--- src/rtl/alu_share_arbiter_pkg.sv ---
// Shared ALU definitions for the ALU-sharing arbiter and the ALU itself.
// Contents: ALU op codes, arbiter FSM state type, legal-op check.
package alu_share_arbiter_pkg;

  localparam logic [2:0] OP_AND = 3'b000;
  localparam logic [2:0] OP_OR  = 3'b001;
  localparam logic [2:0] OP_ADD = 3'b010;
  localparam logic [2:0] OP_SUB = 3'b110;
  localparam logic [2:0] OP_SLT = 3'b111;

  typedef enum logic [1:0] {
    ST_IDLE = 2'b00,
    ST_EXEC = 2'b01,
    ST_DONE = 2'b10
  } state_t;

  function automatic logic is_legal_op(input logic [2:0] op);
    case (op)
      OP_AND, OP_OR, OP_ADD, OP_SUB, OP_SLT: is_legal_op = 1'b1;
      default:                               is_legal_op = 1'b0;
    endcase
  endfunction

endpackage

--- src/rtl/alu_share_arbiter_alu.sv ---
// ALU: combinational 32-bit ALU shared by the arbiter.
// Ports:
//   op     - operation code (AND, OR, ADD, SUB, signed SLT)
//   a, b   - operands
//   result - operation result; 0 for illegal op codes
//   zero   - high when result is all zeros
module ALU
  import alu_share_arbiter_pkg::*;
#(
  parameter int WIDTH = 32
) (
  input  logic [2:0]       op,
  input  logic [WIDTH-1:0] a,
  input  logic [WIDTH-1:0] b,
  output logic [WIDTH-1:0] result,
  output logic             zero
);

  always_comb begin
    result = '0;
    case (op)
      OP_AND: result = a & b;
      OP_OR:  result = a | b;
      OP_ADD: result = a + b;
      OP_SUB: result = a - b;
      OP_SLT: result = {{(WIDTH-1){1'b0}}, ($signed(a) < $signed(b))};
      default: result = '0;
    endcase
  end

  assign zero = (result == '0);

endmodule

--- src/rtl/alu_share_arbiter.sv ---
// alu_share_arbiter: shares one ALU between two requesters with round-robin
// priority. A grant captures the operands, the ALU runs for one cycle, then a
// registered result/zero/err is presented with a one-cycle done pulse.
// Ports:
//   clk, rst          - clock, asynchronous active-high reset
//   req0/req1         - requests, held until granted
//   op0/op1, a*/b*    - per-requester op code and operands
//   gnt0/gnt1         - combinational accept, only in IDLE
//   done0/done1       - one-cycle completion pulse for the served requester
//   result, zero, err - registered ALU outputs, held until the next EXEC
//   busy              - high whenever the arbiter is not IDLE
module alu_share_arbiter
  import alu_share_arbiter_pkg::*;
#(
  parameter int WIDTH = 32
) (
  input  logic             clk,
  input  logic             rst,
  input  logic             req0,
  input  logic             req1,
  input  logic [2:0]       op0,
  input  logic [2:0]       op1,
  input  logic [WIDTH-1:0] a0,
  input  logic [WIDTH-1:0] b0,
  input  logic [WIDTH-1:0] a1,
  input  logic [WIDTH-1:0] b1,
  output logic             gnt0,
  output logic             gnt1,
  output logic             done0,
  output logic             done1,
  output logic [WIDTH-1:0] result,
  output logic             zero,
  output logic             err,
  output logic             busy
);

  state_t           state;
  logic             last_id;
  logic             id_r;
  logic [2:0]       op_r;
  logic [WIDTH-1:0] a_r;
  logic [WIDTH-1:0] b_r;
  logic [WIDTH-1:0] alu_result;
  logic             alu_zero;
  logic             pick1;
  logic             idle;

  // Requester 1 wins when alone, or when both ask and 0 was served last.
  assign pick1 = req1 & (~req0 | ~last_id);
  // Reset gates the grants since the state decode alone reads as IDLE.
  assign idle  = (state == ST_IDLE) & ~rst;
  assign gnt1  = idle & pick1;
  assign gnt0  = idle & req0 & ~pick1;
  assign busy  = (state != ST_IDLE);

  ALU #(.WIDTH(WIDTH)) u_alu (
    .op     (op_r),
    .a      (a_r),
    .b      (b_r),
    .result (alu_result),
    .zero   (alu_zero)
  );

  always_ff @(posedge clk or posedge rst) begin
    if (rst) begin
      state   <= ST_IDLE;
      last_id <= 1'b1;
      id_r    <= 1'b0;
      op_r    <= '0;
      a_r     <= '0;
      b_r     <= '0;
      result  <= '0;
      zero    <= 1'b0;
      err     <= 1'b0;
      done0   <= 1'b0;
      done1   <= 1'b0;
    end else begin
      done0 <= 1'b0;
      done1 <= 1'b0;
      case (state)
        ST_IDLE: begin
          if (gnt0 | gnt1) begin
            op_r    <= gnt1 ? op1 : op0;
            a_r     <= gnt1 ? a1 : a0;
            b_r     <= gnt1 ? b1 : b0;
            id_r    <= gnt1;
            last_id <= gnt1;
            state   <= ST_EXEC;
          end
        end
        ST_EXEC: begin
          result <= alu_result;
          zero   <= alu_zero;
          err    <= ~is_legal_op(op_r);
          // Registered here so the pulse coincides exactly with DONE.
          done0  <= ~id_r;
          done1  <= id_r;
          state  <= ST_DONE;
        end
        ST_DONE: state <= ST_IDLE;
        default: state <= ST_IDLE;
      endcase
    end
  end

endmodule

--- config.mk ---
export PLATFORM = ihp-sg13g2
export DESIGN_NAME = alu_share_arbiter
export DESIGN_NICKNAME = d
export VERILOG_FILES = /design/src/rtl/alu_share_arbiter_pkg.sv /design/src/rtl/alu_share_arbiter_alu.sv /design/src/rtl/alu_share_arbiter.sv
export SDC_FILE = /design/constraint.sdc
export NUM_CORES = 1
export LEC_CHECK = 0
export BUFFER_PORTS_ARGS = -buffer_cell sg13g2_buf_4
export CAP_MARGIN = 30
export CORE_UTILIZATION = 59
export CTS_CLUSTER_DIAMETER = 40
export DETAILED_ROUTE_END_ITERATION = 10
export PLACE_DENSITY_LB_ADDON = 0.05
export SLEW_MARGIN = 20
export SYNTH_ARGS = -nofsm -noshare
export SYNTH_HDL_FRONTEND = slang
export SYNTH_SLANG_ARGS = --single-unit
--- constraint.sdc ---
create_clock -name clk -period 2.77 [get_ports clk]
set_input_delay 0.554 -clock clk [delete_from_list [all_inputs] [get_ports clk]]
set_output_delay 0.554 -clock clk [all_outputs]
set_load 0.005 [all_outputs]
==> impl.org, run 1 <==
** Outcome
- The flow ran to the end, but the final reports show violations.
- The checks that failed: max-fanout violations.

** Clocking
- In this run the clock root is driven by a sg13g2_buf_8.
- Largest buffer count on any clock path :: 2
- TritonCTS Buffers :: 17
- CTS H-tree depth :: 4
- Clock tree synthesis found a total of 107 sinks.
- TritonCTS clock tree :: done
- Insertion delay of the later-clocked pin in the worst-skew pair :: 300 ps
- Worst-path clk slew :: 30 ps

** STA
- Final critical-path share of the clock period :: 95.61%
- Across the routed clock network, the largest skew measured is 3.838 ps.
- Transition at the pin with the smallest max-transition slack :: 392.8 ps
- The final hold violation count came to 0.
- Worst slew margin :: 84.33%
- Setup violations remaining at the end of the flow were counted as 0.
- Setup repair after global routing could not meet its margin everywhere.
- Max-fanout violation count :: 1
- The final number of max-transition violations was 0.
- Static timing analysis puts the maximum clock frequency at 377.6 MHz.
- Final min period :: 2648 ps
- Final worst slack :: 121.6 ps
- Worst Hold Slack :: 262.7 ps

** Critical path
- List of cells traversed by the critical path :: nor2b_2 -> or3_1 -> nand4_1 -> buf_2 -> a21o_2 -> a21oi_2 -> xnor2_1 -> nor2_1 -> nor4_1 -> nand4_1 -> nor4_2 -> and4_1 -> nand4_1 -> nor4_2 -> a21o_1
- Nature of the critical path startpoint :: flip-flop
- Req. time, crit path :: 2960 ps
- For the worst setup path, the data arrival time is 2840 ps.
- Critical path endpoint category :: flip-flop
- The number of buffers and inverters on the critical path is 1.
- Kind of cell with the highest combined delay on the critical path :: simple AND/OR/NAND/NOR gates
- Among the stages of the critical path, the cell type that occurs most often is sg13g2_nand4_1.
- Critical path start-end classification :: reg -> reg
- Of all nets on the critical path, the largest fanout is 8.
- The slowest stage of the critical path is the sg13g2_dfrbpq_2 cell.
- Stage delay of the slowest cell on the critical path :: 230 ps

** Synth
- The synthesized netlist contains 35 unique library cells.
- Net count of the mapped netlist :: 1,445
- Syn Std Cell Area :: 16,520 sq um
- The most used flip-flop cell after synthesis is sg13g2_dfrbpq_1.
- Sequential area share after synthesis :: 31.74%
- For this run, the number of Yosys warnings is 1.
- Counting flops and latches in the post-synthesis netlist gives 107.
- Synthesis produced 1,307 cells.
- Syn Area/Cell :: 12.64 sq um

** Final layout
- Number of antenna repair diodes :: 0
- For this run, the post-layout net count is 1,696.
- Fill cell count :: 1,334
- Area grow syn2layout :: 22.07%
- Multi-input logic area :: 9892 sq um
- Post-layout instance count excluding filler cells :: 1,561
- Share of cells above drive strength 1 :: 15.12%
- Leading cell types in the layout, fill and taps excluded :: 237 x sg13g2_nand2_1, 178 x sg13g2_buf_4, 174 x sg13g2_buf_1
- Most common cell after layout, fill and taps aside :: sg13g2_nand2_1
- Area taken by flip-flops and latches :: 5251 sq um

** Drt
- The pre-antenna-repair detailed-routing pass consisted of 4 iterations.
- Remaining number of nets flagged by the antenna check after routing :: 0
- # DRC :: 0
- Detailed Route Iter0 Violations :: 644
- After detailed routing, the average wire length per cell comes to 27.06 um.
- Post-Route WL :: 42,250 um
- Dividing the detail-routed via count by the number of cells gives 6.591.
- Routed vias :: 10,290

** Pwr
- Clock power frac :: 16.0%
- Gate power share :: 46.8%
- Fraction of power spent switching nets :: 36.33%
- Switching power :: 3.018 mW
- Relative contribution of sequential cells to total power :: 37.1%
- Power per cell area :: 412.0 nW/um^2
- Summed over all cells, the static leakage comes to 565.3 nW.
- Largest voltage drop on the vdd net :: 0.01164 V
- Cell-internal power :: 5.289 mW

** Hold path
- The tightest min-delay check is of the reg -> reg type.

** GRT
- Total congestion overflow :: 0
- Entering global routing, the biggest net connects 17 pins.
- Global routing consumed, over all layers together, 13.44% of the routing resources.
- The first global-routing pass estimated 65,170 um of wire.
- The number of antenna violations at the first check in global routing was 0.
- Vias in the first global route :: 9,920

** Floorplan
- CORE AREA :: 27,150 sq um
- From left edge to right edge, the die measures 202.3 um.
- Num tapcells :: 0
- The floorplan has 43 rows.
- Die height :: 202.3 um
- The floorplan step defined a die boundary enclosing 40,940 sq um.
- Initial core utilization :: 60.84%
- 177 I/O pins were placed.

** Placement
- At the end of routability-driven placement, the weighted congestion stood at 0.5737.
- Summed over all nets, the half-perimeter wirelength after detailed placement is 34,210 um.
- The number of placed instances, taps included, is 1,510.
- Post-Place Worst Slack :: 10.08 ps
- Count of input and output buffers :: 176

** Job
- Max-capacitance violation count :: 0
per-stage QoR:
stage / utilization (%) / TNS [ps] / area, sq um / total power, mW
after floorplan: - / 0 / 16520 / 5.657
after global placement: 70.14 / 0 / 19040 / 6.653
after detailed placement: 70.14 / 0 / 19040 / 6.730
after CTS: 73.06 / 0 / 19840 / 8.093
after global routing: 74.26 / -41.08 / 20160 / 8.777
final: 74.26 / 0 / 20160 / 8.307
power by group through the flow:
stage,registers [mW],clock network [mW],logic (mW)
6_report,3.09,1.33,3.89
2_1_floorplan,2.86,0,2.79
3_3_place_gp,3.08,0,3.57
5_1_grt,3.14,1.40,4.24
3_5_place_dp,3.09,0,3.64
4_1_cts,3.08,1.34,3.67
cells by family after synthesis:
group                     after synthesis  synth area share [%]
AOI/OAI and AO/OA                     366                 22.64
xor gates and xnor gates               57                 5.010
buffers and inverters                 185                 9.031
DFF                                   107                 31.74
muxes                                  21                 2.307
and+or+nand+nor                       571                 29.27
worst paths after layout:
kind	endpoint	cells after the start	start	slack, ps
max	zero	15	a_r[1]	120
min	done0	1	id_r	260
max reg2reg	zero	15	a_r[1]	120
min reg2reg	done0	1	id_r	260
max in group asynchronous	b_r[15]	5	rst	1580
min in group asynchronous	state[1]	2	rst	550
synth_stat cells (29+ instances only):
library cell / number / area, sq um
sg13g2_inv_1: 53 / 288.5
sg13g2_nand3_1: 30 / 272.2
sg13g2_dfrbpq_1: 107 / 5242
sg13g2_nand2_1: 237 / 1720
sg13g2_nor2b_1: 38 / 344.7
sg13g2_a22oi_1: 94 / 1020
sg13g2_a221oi_1: 29 / 420.9
sg13g2_xnor2_1: 34 / 493.5
sg13g2_nor2_1: 90 / 653.2
sg13g2_nand2b_1: 32 / 290.3
sg13g2_nor3_1: 29 / 263.1
sg13g2_buf_1: 94 / 682.2
sg13g2_a21oi_1: 78 / 707.6
sg13g2_o21ai_1: 140 / 1270
what timing repair did:
item,CTS,global route
resized for setup,1,27
endpoints found under the setup margin,1,4
pin swaps,1,33
setup buffers,1,28
hold buffers,0,0
registers in the layout (all words and copies together), names as in the netlist:
name	cells
last_id	1
done1	1
result	32
id_r	1
b_r	32
a_r	32
zero	1
err	1
state	2
op_r	3
done0	1
final cells by class:
cell class              count  share of cell area (%)
flip-flops and latches    107                   26.04
clock buffers              17                   3.716
repair buffers            364                   19.62
inverters                  53                   1.431
clock inverters             5                  0.1350
multi-input cells        1015                   49.06
per-layer routing:
| layer | up-vias | wire (um) | GRT usage (%) |
|---|---|---|---|
| Metal1 | 5119 | - | - |
| Metal2 | 4703 | 20270 | 32.12 |
| Metal3 | 452 | 19140 | 22.10 |
| Metal4 | 15 | 2710 | 0.6689 |
| Metal5 | - | 121 | 0 |
Power figures use the tool's default switching activity.
==> run 2: changes to the inputs <==
- clock period: 2.77 -> 2.7 ns (I/O delays scaled with it)
==> run 2 against run 1 <==
The flow still finishes with violations (max-fanout violations). Register-to-register slack worse by 70 ps. Sequential share of layout area fell by 0.42 points. Clock power rose by 3%. Largest power group unchanged. Critical endpoint unchanged. Global-route usage increased by 0.22 points. Cell area rose by 1.7%.
==> impl.org, run 2 (synthesized netlist as in run 1, its figures left out) <==
** Final layout
- The post-route netlist has 16.24% of its cells at a drive strength greater than 1.
- Fill cell count :: 1,301
- Leading cell types in the layout, fill and taps excluded :: 235 x sg13g2_nand2_1, 190 x sg13g2_buf_1, 178 x sg13g2_buf_4
- Post-route cell area :: 20,500 sq um
- Number of nets in the final layout :: 1,724
- Area grow syn2layout :: 24.12%
- The library cell used most frequently in the layout, excluding fill and tap cells, is sg13g2_nand2_1.
- Across the whole layout, storage elements account for 5253 sq um.
- 0 antenna diodes ended up in the layout.
- In the final layout, the multi-input gates occupy 9959 sq um.
- In the final layout, the registers with the most flip-flops are a_r: 32 flops, b_r: 32 flops, result: 32 flops.

** Critical path
- The worst register-to-register path begins at b_r[8].
- R2R depth :: 18
- End of the worst register-to-register path :: zero
- The critical path goes through buf_1 -> xor2_1 -> and4_1 -> and2_2 -> nor4_1 -> buf_2 -> a22oi_1 -> buf_2 -> o21ai_1 -> a21o_1 -> a22oi_1 -> or2_2 -> buf_1 -> a221oi_1 -> a221oi_1 -> nand3_1 -> nor4_2 -> a21o_1.
- Stage delay of the slowest cell on the critical path :: 210 ps
- Across all register-to-register paths, the minimum setup slack is 50 ps.
- Max FO, Critical Path :: 4
- Among all stages on the critical path, the largest delay is contributed by sg13g2_dfrbpq_1.
- Req. time, crit path :: 2900 ps
- The critical path contains buffers and inverters numbering 4 combined.
- Data arrives at the worst endpoint at 2850 ps.
- The critical path is of the reg -> reg type.
- Nature of the critical path startpoint :: flip-flop
- Kind of cell with the highest combined delay on the critical path :: compound AO/OA/AOI/OAI gates
- STA classifies the critical path endpoint as a flip-flop.

** STA
- The number of max-fanout violations in the final report is 1.
- The worst pin sits at a relative slew slack of 86.20%.
- The final hold violation count is 0.
- Dividing the final minimum period by the clock period gives 98.20%.
- Worst Skew :: 15.84 ps
- The final number of max-transition violations was 0.
- Maximum clock frequency :: 377.2 MHz
- After layout, the worst setup slack is 48.64 ps.
- RSZ-0062 raised after global routing :: true
- Transition at the pin with the smallest max-transition slack :: 346.0 ps
- Final min period :: 2651 ps
- Setup violations remaining at the end of the flow were counted as 0.
- Worst Hold Slack :: 276.4 ps

** Clocking
- # hold bufs at CTS :: 0
- Clock net sink count :: 107
- TritonCTS built the clock tree.
- Insertion delay of the later-clocked pin in the worst-skew pair :: 310 ps
- After clock tree synthesis, the clock-pin slew on the worst setup and hold paths is 30 ps.
- Counting the buffers created by CTS gives 17.
- The clock passes through at most 2 buffers.
- CTS H-tree depth :: 4
- The tree is rooted in a sg13g2_buf_8.

** GRT
- The number of global-route vias before repair came to 10,030.
- Largest net degree at the start of global routing :: 17
- Global routing consumed, over all layers together, 13.66% of the routing resources.
- Global-route wire length before repair :: 66,250 um
- The number of antenna violations at the first check in global routing came to 0.
- Global routing finished with a remaining overflow of 0.

** Hold path
- The path with the worst hold slack has its endpoint at done0.
- The worst hold path belongs to the class reg -> reg.
- Counting instances, the worst hold path has a depth of 1.
- Worst hold path startpoint :: id_r

** Pwr
- For this design the static power due to leakage is 550.6 nW.
- The completed layout was analyzed and its total power is 8.663 mW.
- Largest voltage drop on the vdd net :: 0.01379 V
- In this run the power density over the cells is 422.5 nW/um^2.

** Floorplan
- The initialized floorplan defines 43 standard-cell rows.
- Once the floorplan was initialized, standard cells occupied 60.84% of the core.
- The floorplan step defined a die boundary enclosing 40,940 sq um.
- For this floorplan the total number of well-tap instances is 0.
- CORE AREA :: 27,150 sq um
- The die is 202.3 um tall.
- Chip width :: 202.3 um
- For this design the top-level I/O count stands at 177.

** Placement
- Routability-driven placement finished with a final weighted congestion of 0.5644.
- Once detailed placement completed, the half-perimeter wirelength came to 34,530 um.
- Post-Place Worst Slack :: 18.02 ps
- In this run the tool buffered the top-level ports with 176 buffer cells.
- Placed inst area :: 19,280 sq um

** Drt
- Drt pass-1 iters :: 5
- Routed vias :: 10,270
- Once detail routing completed, the nets flagged for antenna violations numbered 0.
- Using the TritonRoute via totals, the vias-per-cell ratio works out to 6.462.
- After detailed routing, the number of remaining DRC violations is 0.
- Wire length per cell after detailed routing :: 27.10 um
- The final layout contains routed wiring with a total length of 43,060 um.
- Detailed Route Iter0 Violations :: 724

** Outcome
- The final reports fail on max-fanout violations.
- The flow ran to the end, but the final reports show violations.

** Job
- The tool flagged a number of max-cap violations equal to 0.
## run 2: cell count changes in the layout (fill, tap and decap cells not counted), sizes merged
cell	previous run	this run
buf	381	409
## run 2: per-layer routing
metal / routed length, um / GRT usage [%] / vias up
Metal2: 20900 / 33.12 / 4629
Metal1: - / - / 5175
Metal3: 19130 / 21.74 / 458
Metal4: 2953 / 1.025 / 6
Metal5: 79 / 0.07608 / -
## run 2: power breakdown
part | switching [mW] | internal (mW)
combinational | 2.33 | 1.80
clock | 0.479 | 0.894
sequential | 0.352 | 2.81
## run 2: worst max-delay path by stage
stage | startpoint | to | slack [ps] | depth (start not counted)
after global placement | a_r[2] | zero | 60 | 15
after detailed placement | a_r[1] | zero | 20 | 16
after floorplan | rst | a_r[0] | 110 | 1
final | b_r[8] | zero | 50 | 18
after global routing | b_r[8] | zero | -40 | 18
after CTS | a_r[4] | zero | 4 | 15
## run 2: stage by stage
| step | std cells | setup TNS (ps) | util (%) |
|---|---|---|---|
| detailed placement | 1540 | 0 | 71.00 |
| global placement | 1540 | 0 | 71.00 |
| floorplan | 1307 | 0 | - |
| global route | 1589 | -41.52 | 75.51 |
| finish | 1589 | 0 | 75.51 |
| CTS | 1563 | 0 | 73.92 |
## run 2: timing repair
action,in CTS,in global routing
setup endpoints to repair,1,3
hold endpoints to repair,0,0
pin swaps,1,31
resized for setup,1,46
setup buffers,1,26
## run 2: area by class of cell
class | count | share of cell area [%]
clock buffers | 17 | 3.655
clock inverters | 5 | 0.1327
inverters | 53 | 1.416
multi-input cells | 1015 | 48.58
flip-flops and latches | 107 | 25.62
repair buffers | 392 | 20.60
==> run 3: changes to the inputs <==
- ABC_AREA: default -> 1
- CORE_UTILIZATION: 59 -> 57
- clock period: 2.7 -> 2.69 ns (I/O delays scaled with it)
==> run 3 against run 2 <==
Final cell count down 6.5%. The run ends with max-fanout violations, negative setup slack unresolved. Combinational power up 33%. Total power grew 20%. First-iteration DRC count decreased by 5.0%. Synthesized cell count fell by 16%. Register-to-register slack worse by 350 ps.
==> impl.org, run 3 <==
** Clocking
- CTS Root Cell :: sg13g2_buf_8
- Largest buffer count on any clock path :: 2
- CTS H-tree depth :: 4
- Worst-path clk slew :: 30 ps
- Clock tree synthesis inserted a total of 17 buffers.
- Clock net sink count :: 107
- Insertion delay of the later-clocked pin in the worst-skew pair :: 310 ps
- TritonCTS clock tree :: done

** Critical path
- Req. time, crit path :: 2880 ps
- Setup slack of the worst register-to-register path :: -300 ps
- Among the stages of the critical path, the cell type that occurs most often is sg13g2_nand2_2.
- The worst setup path is captured at a flip-flop.
- Max FO, Critical Path :: 5
- Critical path start-end classification :: reg -> reg
- Nature of the critical path startpoint :: flip-flop
- Critical Path AT :: 3170 ps
- On the critical path, the stage with the largest delay is an instance of sg13g2_dfrbpq_2.
- Stage delay of the slowest cell on the critical path :: 210 ps

** Floorplan
- The die covers 35,650 sq um.
- CORE AREA :: 23,150 sq um
- In this run the horizontal extent of the chip is 188.8 um.
- The floorplan step set the die height to 188.8 um.
- I/O pin count :: 177
- The initial utilization of the core area, before any placement, comes to 58.25%.
- Num tapcells :: 0
- Row cnt :: 40

** GRT
- Entering global routing, the biggest net connects 17 pins.
- Across every metal layer, demand over resource in global routing totals 12.55%.
- The first global-routing pass estimated 53,120 um of wire.
- The number of global-route vias before repair was 8,450.
- The number of antenna violations at the first check in global routing came to 0.
- Total congestion overflow :: 0

** Synth
- After technology mapping, the gate count stands at 1,095.
- Synth unique cells :: 27
- Syn Area/Cell :: 12.32 sq um
- Synth Flop Type :: sg13g2_dfrbpq_1
- Parity-gate share of the synthesized area counting xor and xnor cells :: 0.7536%
- After synthesis, the share of cell area in mux cells is 2.557%.
- Ranking of synthesized cells by instance count :: 165 x sg13g2_inv_1, 163 x sg13g2_nand2_1, 147 x sg13g2_nor2_1, 120 x sg13g2_o21ai_1, 107 x sg13g2_dfrbpq_1
- By area the synthesized netlist is led by sg13g2_dfrbpq_1 39%, sg13g2_nand2_1 8.8%, sg13g2_o21ai_1 8.1%.
- Yosys instantiated no cell more often than sg13g2_inv_1.
- Flop and latch count out of synthesis :: 107
- Total of warnings raised by yosys :: 1
- Post-synth top area cell :: sg13g2_dfrbpq_1
- Syn Std Cell Area :: 13,490 sq um
- The share of the Yosys chip area taken by registers is 38.88%.
- Net count of the mapped netlist :: 1,233
- Summing the areas of all compound-gate instances in the mapped netlist gives 20.70% of the synthesized area.
- Synth top area share :: 38.88%
- After synthesis, the largest family of logic cells by area is simple AND/OR/NAND/NOR gates.
- Share of synthesized cell area in and, or, nand and nor gates :: 28.08%

** Pwr
- Net switching is 39.29% of the power.
- Power spread over the standard cell area amounts to 563.0 nW/um^2.
- Cell-internal power :: 6.320 mW
- Gate power share :: 52.8%
- Switching power :: 4.090 mW
- Of the total power, the clock network draws 13.3%.
- Relative contribution of sequential cells to total power :: 33.9%
- Largest voltage drop on the vdd net :: 0.01314 V
- In this run the static leakage power is 422.2 nW.
- The completed layout was analyzed and its total power is 10.41 mW.

** Placement
- Detailed placer's ending HPWL :: 26,240 um
- Prior to clock tree synthesis, the placed netlist has a worst setup slack of -183.3 ps.
- Buffers placed on the I/O ports in this run total 176.
- Routability congestion estimate :: 0.5620

** STA
- Final min period :: 2987 ps
- The final number of max-transition violations came to 0.
- Worst Skew :: 11.35 ps
- Max-fanout violation count :: 1
- RSZ-0062 raised after global routing :: true
- Static timing analysis puts the maximum clock frequency at 334.8 MHz.
- At the pin with the least slew margin, the transition time is 300.1 ps.
- The final hold violation count is 0.
- In the finished design, the share of the clock period the worst path needs comes to 111.0%.
- The worst pin sits at a relative slew slack of 88.03%.
- Once routing completed, OpenROAD measured the worst setup slack at -297.0 ps.
- Total of endpoints with negative setup slack in the final report :: 6
- Worst Hold Slack :: 275.3 ps

** Drt
- Routed vias :: 8,628
- Drt pass-1 iters :: 4
- # DRC :: 0
- After detailed routing, the average wire length per cell comes to 23.00 um.
- Detailed Route Iter0 Violations :: 688
- Post-Route WL :: 34,160 um
- WL Metal4 :: 2309 um
- After detailed routing, the wire length on Metal2 is 17,130 um.
- Average via count per standard cell :: 5.810
- Remaining number of nets flagged by the antenna check after routing :: 0
- DR WL Metal3 :: 14,720 um
- The highest metal layer carrying signal wires in the routed design is Metal5.

** Final layout
- Share of cells above drive strength 1 :: 21.75%
- The repair_antennas step left the layout with diodes totalling 0.
- The largest registers in the layout are a_r: 32 flops, b_r: 32 flops, result: 32 flops.
- Leading cell types in the layout, fill and taps excluded :: 226 x sg13g2_buf_1, 176 x sg13g2_buf_4, 164 x sg13g2_inv_1
- Area grow syn2layout :: 37.12%
- Number of nets in the final layout :: 1,620
- Most common cell after layout, fill and taps aside :: sg13g2_buf_1

** Outcome
- Run status :: finished, violations left
- The checks that failed: max-fanout violations, negative setup slack.

** Hold path
- The tightest min-delay check is of the reg -> reg type.

** Job
- Max-capacitance violation count :: 0
run 3: cell count changes after synthesis, sizes merged, moves of 20 or more:
cell,delta
a221oi,-27
a22oi,-20
buf,-90
inv,+113
nand2,-20
nand3,+32
nor2,+57
nor2b,-33
nor3,-22
nor4,-21
o21ai,-20
xnor2,-27
xor2,-23
run 3: worst paths after layout:
| path | startpoint | to | cells past startpoint |
|---|---|---|---|
| max in group asynchronous | rst | b_r[6] | 5 |
| setup reg to reg | a_r[1] | zero | 33 |
| setup / recovery | a_r[1] | zero | 33 |
| hold reg to reg | id_r | done0 | 1 |
| min in group asynchronous | rst | a_r[1] | 2 |
| hold / removal | id_r | done0 | 1 |
run 3: final cells by class:
type                            count  area, sq um
Sequential cell                   107         5255
Fill cell                        1045         4659
Inverter                          166        919.9
Timing Repair Buffer              410         4282
Clock inverter                      5        27.22
Clock buffer                       17        749.3
Multi-Input combinational cell    780         7259
run 3: critical path: cells and delay by family (launching register included):
kind / cells / cell delay, ps
buffers and inverters: 1 / 90
and+or+nand+nor: 30 / 2380
AOI/OAI and AO/OA: 1 / 80
xor gates and xnor gates: 1 / 120
DFF: 1 / 210
run 3: per-layer routing:
layer | vias up | GRT usage [%]
Metal1 | 4465 | -
Metal2 | 3786 | 31.32
Metal3 | 374 | 19.53
Metal4 | 3 | 0.7263
Metal5 | - | 0
run 3: logic make-up (layout without fill, tap and decap cells):
| family | count (synthesis) | count (layout) |
|---|---|---|
| AOI/OAI and AO/OA | 289 | 289 |
| xor gates and xnor gates | 7 | 7 |
| buffers and inverters | 208 | 598 |
| DFF | 107 | 107 |
| muxes | 19 | 19 |
| and+or+nand+nor | 465 | 465 |
run 3: metrics by stage:
| stage | instance area (sq um) | setup TNS [ps] | cells | utilization [%] |
|---|---|---|---|---|
| floorplan | 13490 | 0 | 1095 | - |
| global placement | 17080 | -121.8 | 1412 | 73.77 |
| detailed placement | 17080 | -467.5 | 1412 | 73.77 |
| CTS | 18170 | -76.17 | 1463 | 78.46 |
| global route | 18490 | -2352 | 1485 | 79.87 |
| finish | 18490 | -530.9 | 1485 | 79.87 |
run 3: power groups by stage:
stage	clock [mW]	sequential (mW)	combinational, mW
2_1_floorplan	0	3.45	3.11
3_3_place_gp	0	3.50	4.74
3_5_place_dp	0	3.53	4.83
4_1_cts	1.40	3.52	5.09
5_1_grt	1.46	3.60	6.10
6_report	1.39	3.53	5.49
run 3: timing repair:
| action | CTS | global route |
|---|---|---|
| gates resized for setup | 26 | 41 |
| hold buffers | 0 | 0 |
| setup endpoints to repair | 7 | 10 |
| pin swaps | 11 | 38 |
| setup buffers | 29 | 28 |
